## src/rtl/rv32i_inst_encoder.sv

```systemverilog
// Streaming RV32I instruction encoder: packs field bundles into instruction words and writes them
// to sequential imem addresses through a 2-entry pipeline. Define RV_ENC_CHECK_EN to reject illegal bundles.
module rv32i_inst_encoder #(
  parameter int ADDR_W = 10,
  parameter logic [ADDR_W-1:0] BASE_ADDR = {ADDR_W{1'b0}}
) (
  input  logic              clk,
  input  logic              rst,
  input  logic              clear,
  input  logic              in_valid,
  output logic              in_ready,
  input  logic [2:0]        in_fmt,
  input  logic [6:0]        in_opcode,
  input  logic [2:0]        in_funct3,
  input  logic [6:0]        in_funct7,
  input  logic [4:0]        in_rd,
  input  logic [4:0]        in_rs1,
  input  logic [4:0]        in_rs2,
  input  logic [31:0]       in_imm,
  output logic              imem_we,
  output logic [ADDR_W-1:0] imem_addr,
  output logic [31:0]       imem_wdata,
  input  logic              imem_ready,
  output logic [ADDR_W:0]   count,
  output logic              full,
  output logic              err,
  output logic [7:0]        err_count
);

  localparam logic [ADDR_W:0]   CAP   = {1'b1, {ADDR_W{1'b0}}};
  localparam logic [ADDR_W+1:0] CAP_X = {2'b01, {ADDR_W{1'b0}}};

  function automatic logic [31:0] pack_word(
    input logic [2:0] fmt, input logic [6:0] op, input logic [2:0] f3, input logic [6:0] f7,
    input logic [4:0] rd, input logic [4:0] rs1, input logic [4:0] rs2, input logic [31:0] imm);
    logic [31:0] w;
    case (fmt)
      3'd1: begin
        // Shift-immediates carry funct7 above the 5-bit shamt
        if (op == 7'b0010011 && (f3 == 3'b001 || f3 == 3'b101)) begin
          w = {f7, imm[4:0], rs1, f3, rd, op};
        end else begin
          w = {imm[11:0], rs1, f3, rd, op};
        end
      end
      3'd2:    w = {imm[11:5], rs2, rs1, f3, imm[4:0], op};
      3'd3:    w = {imm[12], imm[10:5], rs2, rs1, f3, imm[4:1], imm[11], op};
      3'd4:    w = {imm[31:12], rd, op};
      3'd5:    w = {imm[20], imm[10:1], imm[11], imm[19:12], rd, op};
      default: w = {f7, rs2, rs1, f3, rd, op};
    endcase
    return w;
  endfunction

  logic        e_valid_r;
  logic [31:0] e_word_r;
  logic        e_adv_s;
  logic        commit_s;
  logic        accept_s;
  logic        illegal_s;
  logic        room_s;
  logic [1:0]  inflight_s;
  logic [ADDR_W:0] count_nxt_s;

  // Handshake, advance and capacity decisions for the current cycle
  always_comb begin
    e_adv_s     = e_valid_r && (!imem_we || imem_ready);
    commit_s    = imem_we && imem_ready;
    inflight_s  = {1'b0, e_valid_r} + {1'b0, imem_we};
    room_s      = ({1'b0, count} + {{ADDR_W{1'b0}}, inflight_s}) < CAP_X;
    in_ready    = !rst && !clear && (!e_valid_r || e_adv_s) && room_s;
    accept_s    = in_valid && in_ready;
    count_nxt_s = commit_s ? (count + (ADDR_W+1)'(1'b1)) : count;
  end

  // Encode (E) and output (O) stages plus address/count bookkeeping
  always_ff @(posedge clk) begin
    if (rst) begin
      e_valid_r  <= 1'b0;
      e_word_r   <= 32'd0;
      imem_we    <= 1'b0;
      imem_addr  <= BASE_ADDR;
      imem_wdata <= 32'd0;
      count      <= {(ADDR_W+1){1'b0}};
      full       <= 1'b0;
    end else if (clear) begin
      e_valid_r  <= 1'b0;
      imem_we    <= 1'b0;
      imem_addr  <= BASE_ADDR;
      count      <= {(ADDR_W+1){1'b0}};
      full       <= 1'b0;
    end else begin
      if (commit_s) begin
        imem_addr <= imem_addr + ADDR_W'(1'b1);
      end
      count <= count_nxt_s;
      full  <= (count_nxt_s == CAP);
      if (e_adv_s) begin
        imem_we    <= 1'b1;
        imem_wdata <= e_word_r;
      end else if (commit_s) begin
        imem_we <= 1'b0;
      end
      // Illegal bundles are consumed here and never enter the pipeline
      if (accept_s && !illegal_s) begin
        e_valid_r <= 1'b1;
        e_word_r  <= pack_word(in_fmt, in_opcode, in_funct3, in_funct7,
                               in_rd, in_rs1, in_rs2, in_imm);
      end else if (e_adv_s) begin
        e_valid_r <= 1'b0;
      end
    end
  end

`ifdef RV_ENC_CHECK_EN
  function automatic logic bundle_illegal(
    input logic [2:0] fmt, input logic [6:0] op, input logic [31:0] imm);
    logic bad;
    logic is_i_s;
    logic is_b;
    logic is_j;
    is_i_s = (fmt == 3'd1) || (fmt == 3'd2);
    is_b   = (fmt == 3'd3);
    is_j   = (fmt == 3'd5);
    bad = (fmt > 3'd5) || (op[1:0] != 2'b11);
    bad = bad || ((is_b || is_j) && imm[0]);
    bad = bad || (is_i_s && imm[31:11] != {21{1'b0}} && imm[31:11] != {21{1'b1}});
    bad = bad || (is_b && imm[31:12] != {20{1'b0}} && imm[31:12] != {20{1'b1}});
    bad = bad || (is_j && imm[31:20] != {12{1'b0}} && imm[31:20] != {12{1'b1}});
    return bad;
  endfunction

  assign illegal_s = bundle_illegal(in_fmt, in_opcode, in_imm);

  // Sticky error flag and saturating count; survives clear
  always_ff @(posedge clk) begin
    if (rst) begin
      err       <= 1'b0;
      err_count <= 8'd0;
    end else if (accept_s && illegal_s) begin
      err <= 1'b1;
      if (err_count != 8'hFF) begin
        err_count <= err_count + 8'd1;
      end
    end
  end
`else
  assign illegal_s = 1'b0;
  assign err       = 1'b0;
  assign err_count = 8'd0;
`endif

endmodule

```

## config.mk

```make
export PLATFORM = ihp-sg13g2
export DESIGN_NAME = rv32i_inst_encoder
export DESIGN_NICKNAME = d
export VERILOG_FILES = /design/src/rtl/rv32i_inst_encoder.sv
export SDC_FILE = /design/constraint.sdc
export NUM_CORES = 1
export LEC_CHECK = 0
export BUFFER_PORTS_ARGS = -buffer_cell sg13g2_buf_2
export CAP_MARGIN = 0
export CELL_PAD_IN_SITES_DETAIL_PLACEMENT = 2
export CELL_PAD_IN_SITES_GLOBAL_PLACEMENT = 2
export CORE_MARGIN = 22
export CORE_UTILIZATION = 28
export CTS_BUF_LIST = sg13g2_buf_4
export DETAILED_ROUTE_END_ITERATION = 16
export GPL_ROUTABILITY_DRIVEN = 1
export HOLD_SLACK_MARGIN = 0.02
export PLACE_DENSITY_LB_ADDON = 0.2
export SLEW_MARGIN = 20
export SYNTH_ARGS = -nofsm -noshare
export SYNTH_HDL_FRONTEND = slang
export SYNTH_SLANG_ARGS = --single-unit
```

## constraint.sdc

```tcl
create_clock -name clk -period 1.5 [get_ports clk]
set_input_delay 0.225 -clock clk [delete_from_list [all_inputs] [get_ports clk]]
set_output_delay 0.225 -clock clk [all_outputs]
set_load 0.005 [all_outputs]
```

## Word-level counts from Yosys, hierarchy flattened

Cells that the tools add are included.
W data, S select, Z words.

| storage, ports and cells | value |
|---|---|
| register bits after elaboration | 88 |
| bits of input ports | 72 |
| output and inout bits | 65 |
| word-level logic and storage cells | 48 |

| operators by class | value |
|---|---|
| add/sub/neg operators | 4 |
| magnitude comparators | 1 |
| eq/ne operators | 9 |
| multiplexer cells | 7 |
| bitwise operators | 1 |
| reduce and logical (&&, ||, !) cells | 19 |

Operator list:

| operator | count |
|---|---|
| $pmux W32 S5 | 1 |
| $mux W32 | 1 |
| $add A11 B2 Y12 | 1 |
| $lt A12 B11 Y1 const B | 1 |
| $add A11 B1 Y11 const B | 1 |
| $eq A11 B11 Y1 const B | 1 |
| $mux W11 | 1 |
| $add A10 B1 Y10 const B | 1 |
| $eq A3 B3 Y1 const B | 3 |
| $eq A7 B5 Y1 const B | 1 |
| $logic_and A1 B1 Y1 | 7 |
| $eq A3 B1 Y1 const B | 2 |
| $eq A3 B2 Y1 const B | 2 |
| $logic_not A1 Y1 | 4 |
| $mux W1 | 4 |
| $reduce_and A2 Y1 | 2 |
| $reduce_bool A2 Y1 | 2 |
| $logic_or A1 B1 Y1 | 3 |
| $add A1 B1 Y2 | 1 |
| $reduce_or A2 Y1 | 1 |
| $not A1 Y1 | 1 |

## Longest topological paths before layout

| depth | value |
|---|---|
| word-level depth | 8 |
| depth in mapped cells | 8 |
| depth with buffers taken out | 5 |

## Worst setup path after synthesis

OpenSTA, ideal clock, no wires.

| path | value |
|---|---|
| kind | reg2reg |
| start | register count[1] |
| end | register e_word_r[25] |
| data arrival time | 1089 ps |
| data required time | 1362 ps |
| path slack | 272 ps |
| stages on the path, launching flop included | 9 |
| path buffers | 3 |
| period minus slack after synthesis | 1228 ps |
| cells stage by stage | dfrbpq_1 > nand4_1 > buf_4 > nor4_2 > a21o_1 > buf_8 > buf_16 > a221oi_1 > a221oi_1 |

| between the ends | value |
|---|---|
| word-level cells in the longest chain between the ends | 5 |

Ends and longest elaborated chain:

| element | line | source |
|---|---|---|
| start: declaration | 24 | `output logic [ADDR_W:0] count,` |
| start signal: assignment | 84 | `count <= {(ADDR_W+1){1'b0}};` |
| start signal: assignment | 90 | `count <= {(ADDR_W+1){1'b0}};` |
| start signal: assignment | 96 | `count <= count_nxt_s;` |
| $add A11 B2 Y12 | 70 | `room_s = ({1'b0, count} + {{ADDR_W{1'b0}}, inflight_s}) < CAP_X;` |
| $lt A12 B11 Y1 | 70 |  |
| $logic_and A1 B1 Y1 | 71 | `in_ready = !rst && !clear && (!e_valid_r \|\| e_adv_s) && room_s;` |
| $logic_and A1 B1 Y1 | 72 | `accept_s = in_valid && in_ready;` |
| $reduce_and A2 Y1 (no source line) | n/a |  |
| end signal: assignment | 107 | `e_word_r <= pack_word(in_fmt, in_opcode, in_funct3, in_funct7,` |
| end: declaration | 56 | `logic [31:0] e_word_r;` |

No other way between the ends.
A chain may end at the register's enable or synchronous reset.

## Final worst setup path

| path | value |
|---|---|
| start | register count[4] |
| end | output in_ready |

| between the ends | value |
|---|---|
| word-level cells in the longest chain between the ends | 3 |

Ends and longest elaborated chain:

| element | line | source |
|---|---|---|
| $add A11 B2 Y12 | 70 |  |
| $lt A12 B11 Y1 | 70 |  |
| $logic_and A1 B1 Y1 | 71 |  |
| end: declaration | 11 | `output logic in_ready,` |

No other way between the ends.

==> out/metrics.cfg <==
[outcome]
status = finished, violations left
violations = max-fanout violations

[logic_synthesis]
avgSynthCellArea_um2 = 16.0
seq_area_frac_synth_pct = 51.3
yosysWarnings = 1
synthFlopType = dfrbpq_1
synth-seq-cells = 88
synth.largest_area_cell = dfrbpq_1
syn-instance-count = 524
netlist.area_leader.share_pct = 51.3
synth_area_um2 = 8400
synthDistinctLibCells = 33
synth_area_leaders = dfrbpq_1, nand2_1, a21oi_1, buf_1, nor2_1

[worst_setup_path]
worstPathBufferInverterCount = 2
cpLargestDelayFamily = simple AND/OR/NAND/NOR gates
critPathMaxFanout = 2
crit_type = reg2out
slowest_delay_ps = 200
start_kind = flop
crit_path_top_delay_cell = dfrbpq_2
arrival_ps = 1220
end_kind = output port
cp_common_cell = buf_2
path_cells = nand4_1, nor4_2, buf_2, and2_2, nor2_2, buf_2
crit_required_ps = 1270

[global_routing]
grt_pass1_vias = 4759
gr-total-overflow = 0
grt_max_degree = 17
grt_usage_pct = 6.68
grt_pass1_wl_um = 35200
antenna_found_initial = 0

[timing]
clock_skew_ps = 11.6
max_slew.worst_pin.slew_ps = 298
maxSlewHeadroom_pct = 88.1
slew_viol_final = 0
fanout_violations = 1
max_freq_ghz = 0.690
hold_ws_ps = 76.9
period_needed_ps = 1450
setup_viol = 0
finalCritPeriodShare_pct = 96.6
rsz0062_at_grt = yes
hold_viol = 0

[final_layout]
syn2layout_area_growth_pct = 26.5
final_cell_mix = buf_2, nand2_1, tiehi, dfrbpq_1, a21oi_1
fin_cells = 790
stdcell_area_um2 = 10600
antenna_cells = 0
drive_gt1_share_pct = 22.0
final_net_count = 856
final_common_cell = buf_2

[clocking]
cts_tree = built
cts.clk_slew.worst_paths_ps = 50
clock_path_buffers = 2
htree_levels = 4
clock_latency_ps = 310
clockRootBuffer = buf_4
numClockSinks = 88
postCtsHoldBufs = 0
cts_buffers = 17

[floorplan]
rows = 45
core-area_um2 = 29400
io-pin-count = 137
initial_core_util_pct = 28.6
die_w_um = 217
tap_cells = 0
die_h_um = 217
die_area_um2 = 47200

[power]
totalPowerFinal_mw = 4.54
max-vdd-ir-drop_mv = 6.83
power.density_nw_per_um2 = 427
p_leak_nw = 1190

[placement]
dpl.hpwl_um = 19200
place_inst = 756
dpl_cell_area_um2 = 10200
gp_congestion = 0.540
io_buffers = 127

[drt]
routedWlPerCell_um = 29.4
drc = 0
vias = 4183
ant_nets = 0
first_pass_iters = 4
drt_wl_total_um = 23200
drt-initial-drc-count = 153
vias_per_cell = 5.29

[hold_path]
hold_path.class = in2reg

[run]
drv_cap = 0

[synthesized netlist by cell type, types with 7 or more instances]
master      n
nand3b_1   11
a21oi_1    66
xor2_1     12
nand3_1     8
a22oi_1    18
inv_1      14
nand2_1   127
dfrbpq_1   88
a221oi_1   13
nor2b_1    14
buf_8       7
nor2_1     33
o21ai_1    21
buf_1      33
xnor2_1    10
[metal layers]
metal	share of wire (%)	global-route usage [%]	routed length (um)	up-vias
Metal5	0	0	0	-
Metal1	-	-	-	2262
Metal2	57	17.4	13200	1870
Metal3	41	10.0	9610	51
Metal4	1.7	0.140	406	0
[cell families after synthesis]
kind of cell / share of synthesized area [%]
and+or+nand+nor: 21.7
AOI/OAI and AO/OA: 14.4
DFF: 51.3
buffers and inverters: 7.26
xor gates and xnor gates: 3.80
muxes: 1.30
other: 0.173
[power by group]
group          switching (mW)  internal (mW)
Sequential             0.0118           3.21
Clock                   0.575          0.430
Combinational           0.185          0.125
Total                   0.771           3.76
[sequential cells by signal, summed over array words and instances (netlist names)]
register	cells
e_word_r	32
imem_wdata	32
count	11
imem_addr	10
e_valid_r	1
full	1
imem_we	1
[area by class of cell]
| type | count | area (um2) |
|---|---|---|
| Clock inverter | 8 | 43.5 |
| Sequential cell | 88 | 4320 |
| Clock buffer | 17 | 247 |
| Multi-Input combinational cell | 371 | 3470 |
| Tie cell | 97 | 704 |
| Timing Repair Buffer | 195 | 1760 |
| Inverter | 14 | 76.2 |
| Fill cell | 2081 | 18800 |
[metrics by stage]
step	TNS [ps]	util (%)	setup WS, ps
after global placement	0	34.9	142
after detailed placement	0	34.9	48.3
final	0	36.2	51.5
after CTS	0	36.0	7.71
after global routing	-179	36.2	-96.8
after floorplan	0	-	272
[what timing repair did]
item / 4_1_cts / 5_1_grt
endpoints found under the hold margin: 0 / 0
setup buffers: 6 / 3
pin swaps: 3 / 2
setup endpoints to repair: 1 / 1
resized for setup: 9 / 3
[final timing paths]
kind,slack [ps],startpoint,cells past startpoint,endpoint
max,50,count[4]$_SDFF_PP0_,6,in_ready
min,80,rst,2,imem_wdata[14]$_SDFFE_PP0P_
max reg2reg,120,count[4]$_SDFF_PP0_,8,e_word_r[26]$_SDFFE_PP0P_
min reg2reg,300,e_word_r[2]$_SDFFE_PP0P_,2,imem_wdata[2]$_SDFFE_PP0P_
(Power assumes the default switching activity.)
